===== config.mk =====
export PLATFORM = asap7
export DESIGN_NAME = run_controller_flat
export DESIGN_NICKNAME = d
export VERILOG_FILES = /design/src/rtl/run_controller_if.sv /design/src/rtl/run_controller.sv /design/src/flat_wrapper.sv
export SDC_FILE = /design/constraint.sdc
export NUM_CORES = 1
export LEC_CHECK = 0
export BUFFER_PORTS_ARGS = -buffer_cell BUFx2_ASAP7_75t_R
export CORE_ASPECT_RATIO = 2
export CORE_MARGIN = 1
export CORE_UTILIZATION = 45
export CORNER = WC
export DETAILED_ROUTE_END_ITERATION = 12
export PLACE_DENSITY = 0.68
export SLEW_MARGIN = 20
export SYNTH_ARGS = -nofsm -noshare
export SYNTH_HDL_FRONTEND = slang
export SYNTH_SLANG_ARGS = --single-unit

===== constraint.sdc =====
# times in ps, capacitances in fF
create_clock -name clock -period 850 [get_ports clock]
set_input_delay 85 -clock clock [delete_from_list [all_inputs] [get_ports clock]]
set_output_delay 85 -clock clock [all_outputs]
set_load 5 [all_outputs]

===== src/rtl/run_controller_if.sv =====
// Signal bundle between the TD4 board controls and the run controller:
// operator inputs and the CPU halt request go in; the execution strobe and status come out.
interface run_controller_if;
    logic       step_button;
    logic       run_switch;
    logic       fast_switch;
    logic       halt;
    logic       cpu_enable;
    logic       running;
    logic       halted;
    logic [7:0] step_count;

    modport master (
        output step_button, run_switch, fast_switch, halt,
        input  cpu_enable, running, halted, step_count
    );

    modport slave (
        input  step_button, run_switch, fast_switch, halt,
        output cpu_enable, running, halted, step_count
    );
endinterface


===== src/rtl/run_controller.sv =====
// TD4 execution sequencer: turns a debounced step button or a free-running tick
// into single-cycle cpu_enable strobes, with a sticky HALTED state.
module run_controller #(
    parameter int DEBOUNCE   = 1_000_000,
    parameter int TICKS_SLOW = 50_000_000,
    parameter int TICKS_FAST = 5_000_000
) (
    input  logic            clock,
    input  logic            reset,
    run_controller_if.slave ctrl_io
);
    localparam int DebW  = $clog2(DEBOUNCE + 1);
    localparam int TickW = $clog2(TICKS_SLOW + 1);

    localparam logic [DebW-1:0]  DebLast  = DebW'(DEBOUNCE - 1);
    localparam logic [TickW-1:0] SlowLast = TickW'(TICKS_SLOW - 1);
    localparam logic [TickW-1:0] FastLast = TickW'(TICKS_FAST - 1);

    typedef enum logic [1:0] {
        STOPPED,
        RUNNING,
        HALTED
    } state_e;

    logic             syncMeta_q;
    logic             syncOut_q;
    logic             debLevel_q;
    logic             debPrev_q;
    logic [DebW-1:0]  debCount_q;

    state_e           state_q;
    state_e           state_d;
    logic [TickW-1:0] tickCount_q;
    logic [TickW-1:0] tickCount_d;
    logic             cpuEnable_q;
    logic             cpuEnable_d;
    logic             running_q;
    logic             halted_q;
    logic [7:0]       stepCount_q;

    logic             press;
    logic [TickW-1:0] periodLast;

    // The raw button only ever reaches the synchronizer; the debounced level flips
    // after DEBOUNCE consecutive mismatched samples.
    always_ff @(posedge clock) begin
        if (reset) begin
            syncMeta_q <= 1'b0;
            syncOut_q  <= 1'b0;
            debLevel_q <= 1'b0;
            debPrev_q  <= 1'b0;
            debCount_q <= '0;
        end else begin
            syncMeta_q <= ctrl_io.step_button;
            syncOut_q  <= syncMeta_q;
            debPrev_q  <= debLevel_q;
            if (syncOut_q == debLevel_q) begin
                debCount_q <= '0;
            end else if (debCount_q == DebLast) begin
                debLevel_q <= syncOut_q;
                debCount_q <= '0;
            end else begin
                debCount_q <= debCount_q + DebW'(1);
            end
        end
    end

    assign press      = debLevel_q & ~debPrev_q;
    assign periodLast = ctrl_io.fast_switch ? FastLast : SlowLast;

    // Halt outranks everything; the >= compare lets a switch to the fast rate
    // fire at once when the slow count is already past the fast terminal value.
    always_comb begin
        state_d     = state_q;
        tickCount_d = tickCount_q;
        cpuEnable_d = 1'b0;
        case (state_q)
            STOPPED: begin
                if (ctrl_io.halt) begin
                    state_d = HALTED;
                end else begin
                    cpuEnable_d = press;
                    if (ctrl_io.run_switch) begin
                        state_d     = RUNNING;
                        tickCount_d = '0;
                    end
                end
            end
            RUNNING: begin
                if (ctrl_io.halt) begin
                    state_d = HALTED;
                end else if (!ctrl_io.run_switch) begin
                    state_d = STOPPED;
                end else if (tickCount_q >= periodLast) begin
                    cpuEnable_d = 1'b1;
                    tickCount_d = '0;
                end else begin
                    tickCount_d = tickCount_q + TickW'(1);
                end
            end
            HALTED: begin
                state_d = HALTED;
            end
            default: begin
                state_d = STOPPED;
            end
        endcase
    end

    always_ff @(posedge clock) begin
        if (reset) begin
            state_q     <= STOPPED;
            tickCount_q <= '0;
            cpuEnable_q <= 1'b0;
            running_q   <= 1'b0;
            halted_q    <= 1'b0;
            stepCount_q <= 8'd0;
        end else begin
            state_q     <= state_d;
            tickCount_q <= tickCount_d;
            cpuEnable_q <= cpuEnable_d;
            running_q   <= (state_d == RUNNING);
            halted_q    <= (state_d == HALTED);
            if (cpuEnable_d) begin
                stepCount_q <= stepCount_q + 8'd1;
            end
        end
    end

    assign ctrl_io.cpu_enable = cpuEnable_q;
    assign ctrl_io.running    = running_q;
    assign ctrl_io.halted     = halted_q;
    assign ctrl_io.step_count = stepCount_q;
endmodule


===== src/flat_wrapper.sv =====
// flat-port wrapper written by rule: the top's interface ports become plain ports
module run_controller_flat 
#(
    parameter int DEBOUNCE   = 1_000_000,
    parameter int TICKS_SLOW = 50_000_000,
    parameter int TICKS_FAST = 5_000_000
)
  (clock, reset, ctrl_io_step_button, ctrl_io_run_switch, ctrl_io_fast_switch, ctrl_io_halt, ctrl_io_cpu_enable, ctrl_io_running, ctrl_io_halted, ctrl_io_step_count);
  run_controller_if ctrl_io_i ();
  input  logic clock;
  input  logic reset;
  input wire logic [$bits(ctrl_io_i.step_button)-1:0] ctrl_io_step_button;
  input wire logic [$bits(ctrl_io_i.run_switch)-1:0] ctrl_io_run_switch;
  input wire logic [$bits(ctrl_io_i.fast_switch)-1:0] ctrl_io_fast_switch;
  input wire logic [$bits(ctrl_io_i.halt)-1:0] ctrl_io_halt;
  output wire logic [$bits(ctrl_io_i.cpu_enable)-1:0] ctrl_io_cpu_enable;
  output wire logic [$bits(ctrl_io_i.running)-1:0] ctrl_io_running;
  output wire logic [$bits(ctrl_io_i.halted)-1:0] ctrl_io_halted;
  output wire logic [$bits(ctrl_io_i.step_count)-1:0] ctrl_io_step_count;
  assign ctrl_io_i.step_button = ctrl_io_step_button;
  assign ctrl_io_i.run_switch = ctrl_io_run_switch;
  assign ctrl_io_i.fast_switch = ctrl_io_fast_switch;
  assign ctrl_io_i.halt = ctrl_io_halt;
  assign ctrl_io_cpu_enable = ctrl_io_i.cpu_enable;
  assign ctrl_io_running = ctrl_io_i.running;
  assign ctrl_io_halted = ctrl_io_i.halted;
  assign ctrl_io_step_count = ctrl_io_i.step_count;
  run_controller #(.DEBOUNCE(DEBOUNCE), .TICKS_SLOW(TICKS_SLOW), .TICKS_FAST(TICKS_FAST)) u_core (.clock(clock), .reset(reset), .ctrl_io(ctrl_io_i));
endmodule

* Word-level counts from Yosys, hierarchy flattened
Index checks and enable logic that the tools add are counted.
Operators by class: add/subtract/negate cells 3, multiply operators 0, div/mod/pow operators 0, magnitude comparators 1, eq/ne operators 10, shift operators 0, muxes and demuxes 17, bitwise operators 3, reductions and logical operators 5
Operators with widths (number):
- two-way mux 26 bit | 6
- case mux 26 bit (2 select lines) | 1
- adder 26 x 1 -> 26 bit (second input constant) | 1
- >= comparator 26 bit | 1
- adder 20 x 1 -> 20 bit (second input constant) | 1
- == test 20 bit (second input constant) | 1
- adder 8 x 1 -> 8 bit (second input constant) | 1
- two-way mux 2 bit | 4
- inequality test 2 bit (second input constant) | 4
- case mux 2 bit (3 select lines) | 1
- AND reduction 5 bit | 1
- == test 2 x 1 -> 1 bit (second input constant) | 2
- == test 2 bit (second input constant) | 2
- two-way mux 1 bit | 4
- OR reduction 3 bit | 1
- logical NOT 2 bit | 1
- inverter 1 bit | 2
- case mux 1 bit (2 select lines) | 1
- AND reduction 2 bit | 1
- nonzero test 2 bit | 1
- bitwise AND 1 bit | 1
- == test 1 bit | 1
Word-level totals: flip-flop bits (word level) 63, bits in latches 0, memory bits (writable) 0, memory bits (read-only) 0, input port bits 6, logic and storage cells 50, memories kept 0

* Longest topological paths before layout
depth in word-level cells 6, mapped depth 12, mapped depth without buffers 8

* Worst setup path before layout
OpenSTA, ideal clock, no wires.
path kind register to register, start point reg u_core.tickCount_q[4], end point reg u_core.tickCount_q[25], arrival 636.0 ps, data required time 822.4 ps, setup slack 186.4 ps, cell stages (with the launch flop) 9, buffers on the path 0, cell sequence DFFHQNx1 > OR4x1 > OR5x2 > OR5x2 > OR5x2 > OR3x1 > OR2x2 > XOR2x2 > AND2x4
Between the ends: longest elaborated chain between the ends 5, elaborated cells on any way between the ends 6, classes of those cells 1 x add/sub; 1 x order compare; 4 x mux
Ends and longest elaborated chain:
- start, declared | RTL line run_controller.sv:33 | logic [TickW-1:0] tickCount_q;
- start signal, assigned | RTL line run_controller.sv:120 | tickCount_q <= tickCount_d;
- adder 26 x 1 -> 26 bit / >= comparator 26 bit (equally long branches) | RTL line run_controller.sv:98, run_controller.sv:94
- two-way mux 26 bit (*) | RTL line run_controller.sv:94 | end else if (tickCount_q >= periodLast) begin
- two-way mux 26 bit (*) | RTL line run_controller.sv:92 | end else if (!ctrl_io.run_switch) begin
- two-way mux 26 bit (*) | RTL line run_controller.sv:90 | if (ctrl_io.halt) begin
- case mux 26 bit (2 select lines) (*) | RTL line run_controller.sv:77 | case (state_q)
Every way passes the cells marked *; elsewhere a longest branch is shown, timed or not. The select of a mux whose other input is x is not followed. A chain may end at the register's enable or synchronous reset.

* Final worst setup path
Same ends and word-level chain as after synthesis.

==> results.json <==
{
  "outcome": "complete, no violations",
  "drc": 0,
  "drive_above_1_share_pct": 30.9,
  "setup_tns_ps": 0,
  "clockBufferDepth": 2,
  "p_int_uw": 103,
  "synth_seq_cells": 61,
  "cts_root_buf": "BUFx4",
  "fin_ws_ps": 165,
  "cts_resized": 0,
  "path_class": "reg -> reg",
  "crit_start": "u_core.tickCount_q[4]",
  "regArea_um2": 17.8,
  "yosys_warnings": 1,
  "die_y_um": 15.9,
  "syn_nets": 342,
  "crit_chain": "OR4x1 -> OR5x2 -> OR5x2 -> OR5x2 -> OR3x1 -> OR2x2 -> XOR2x2 -> AND2x4",
  "use_m3_pct": 14.7,
  "grt_overflow": 0,
  "num_rows": 51,
  "clk_latency_ps": 90,
  "crit_path_start_kind": "flip-flop",
  "p_leak_uw": 0.621,
  "path_common_cell": "OR5x2",
  "routed_via_density": 6.03,
  "arrival_ps": 756,
  "drtIter0Drc": 64,
  "cap_violations": 0,
  "ctsHtreeMaxLevel": 3,
  "max_stage_delay_ps": 105,
  "worst_setup_path_end_kind": "flip-flop",
  "dp_cells": 435,
  "p_per_area_nw_per_um2": 2750,
  "grt_use_m4_pct": 2.16,
  "synth_cell_types": 28,
  "dp_slack_ps": 167,
  "timing.rr.start": "u_core.tickCount_q[4]",
  "wire_per_inst_um": 1.48,
  "grt_pass1_wl_mm": 1.12,
  "switchingPower_uw": 28.5,
  "ctsHoldBuffers": 0,
  "portBuffers": 16,
  "slew_viol_final": 0,
  "cts.clk_slew.worst_paths_ps": 32,
  "setup_viol": 0,
  "grtUsagem2_pct": 10.6,
  "period_needed_ps": 685,
  "peakVddDrop_v": 0.000923,
  "dr.pass1.iters": 4,
  "finalHoldViolations": 0,
  "seq_power_share_pct": 50.9,
  "fmaxAchievable_mhz": 1460,
  "fp.coreArea_um2": 95.2,
  "finalWeightedCongestion": 0.523,
  "final_common_cell": "DFFHQNx1",
  "grt_max_degree": 23,
  "grt_pass1_vias": 2697,
  "cts_tree": "built",
  "cp_top_family": "simple AND/OR/NAND/NOR gates",
  "numCtsBuffers": 9,
  "holdWs_ps": 21.0,
  "finalNetCount": 350,
  "worstMarginPinSlew_ps": 205,
  "cp_slowest_cell": "OR5x2",
  "multiInputGateArea_um2": 22.8,
  "p_sw_share_pct": 21.5,
  "fillers": 492,
  "min-delay-start": "ctrl_io_step_button",
  "hold_path_class": "in -> reg",
  "initial_core_util_pct": 45.5,
  "finClkSkew_ps": 5.20,
  "post-cts-setup-buffer-count": 0,
  "power.clock.fraction_pct": 45.5,
  "antennaDiodeCount": 0,
  "relSlewSlack_pct": 36.0,
  "path_buf_inv": 0,
  "finalCritPeriodShare_pct": 80.6,
  "syn_avg_cell_area_um2": 0.129,
  "antenna_left": 0,
  "finalNonFillerCells": 451,
  "crit_required_ps": 920,
  "pwr-share-comb_pct": 3.6,
  "busiest_layer": "M3",
  "die_w_um": 8.94,
  "yosysSeqAreaShare_pct": 41.0,
  "syn_inst": 336,
  "num_vias": 2720,
  "syn_to_final_growth_pct": 11.2,
  "dieArea_um2": 142,
  "wirelength_um": 669,
  "track_usage_pct": 6.27,
  "post-dp-hpwl_um": 500,
  "numClockSinks": 61,
  "ff2ff_setup_slack_ps": 165,
  "rsz0062_at_grt": "false",
  "ios": 17,
  "crit_fanout": 5,
  "layout_common_cells": "DFFHQNx1 (61), AND3x1 (37), INVx1 (31)",
  "synth_area_um2": 43.3
}
-- cells by family (layout without fill, tap and decap cells) --
family	after synthesis	in the layout	synth area share [%]
AO/OA/AOI/OAI	49	49	13.0
XOR/XNOR	14	14	5.18
buffers and inverters	50	63	6.39
flip-flops	61	61	41.0
AND/OR/NAND/NOR	162	162	34.4
-- power groups by stage --
stage / clock network, µW / registers (µW) / logic (µW)
5_1_grt: 63.1 / 67.3 / 5.02
4_1_cts: 60.7 / 67.4 / 4.83
3_5_place_dp: 0 / 70.0 / 4.82
2_1_floorplan: 0 / 69.9 / 4.28
3_3_place_gp: 0 / 70.0 / 4.80
6_report: 60.2 / 67.4 / 4.79
-- cells in the mapped netlist --
library cell	instances	area (µm²)
AND2x2	21	1.84
AND2x4	1	0.146
AND3x1	37	3.24
AND4x1	5	0.510
AO21x1	7	0.612
AO221x1	1	0.146
AO22x1	1	0.131
AO31x2	1	0.233
AOI21x1	4	0.467
AOI22x1	1	0.146
BUFx2	17	1.24
BUFx3	2	0.175
DFFHQNx1	61	17.8
INVx1	31	1.36
NAND2x1	28	2.45
NOR2x1	8	0.700
NOR3x1	3	0.481
OA211x2	10	1.17
OA21x2	5	0.510
OAI21x1	19	2.22
OR2x2	19	1.66
OR3x1	26	2.27
OR4x1	5	0.510
OR4x2	2	0.233
OR5x1	4	0.467
OR5x2	3	0.394
XNOR2x2	7	1.12
XOR2x2	7	1.12
-- sequential cells by signal, indices dropped and copies added (netlist names) --
signal / cells
u_core.tickCount_q: 26
u_core.debCount_q: 20
u_core.ctrl_io.step_count: 8
u_core.ctrl_io.cpu_enable: 1
u_core.ctrl_io.running: 1
u_core.debLevel_q: 1
u_core.debPrev_q: 1
u_core.state_q: 1
u_core.syncMeta_q: 1
u_core.syncOut_q: 1
-- layer usage --
metal	wire length, µm	share of wire, %
M6	0	0
M3	380	57
M2	240	36
M7	0	0
M4	26	3.9
M5	22	3.3
-- layout make-up --
cell class / instances / share of cell area [%]
Sequential cell: 61 / 36.9
Multi-Input combinational cell: 225 / 47.3
Timing Repair Buffer: 16 / 2.42
Inverter: 31 / 2.81
Clock inverter: 3 / 0.514
Clock buffer: 13 / 3.90
Tap cell: 102 / 6.17
-- worst register-to-register path: stages, from the launching register on --
cell and delay [ps]:
DFFHQNx1 98, OR4x1 80, OR5x2 104, OR5x2 105, OR5x2 98, OR3x1 60, OR2x2 44, XOR2x2 51
AND2x4 27
-- through the flow --
stage	cell area [µm²]	util [%]	total power, µW
finish	48.2	50.6	132
CTS	48.2	50.6	133
global placement	46.1	48.4	74.8
floorplan	43.3	-	74.2
global route	48.2	50.6	135
detailed placement	46.1	48.4	74.8
-- worst paths after layout --
check,depth (start not counted),endpoint
worst max-delay path,8,u_core.tickCount_q[25]
worst min-delay path,2,u_core.syncMeta_q
worst max register to register,8,u_core.tickCount_q[25]
worst min register to register,1,u_core.syncOut_q
Note: power is estimated with default switching activity, not from simulation.
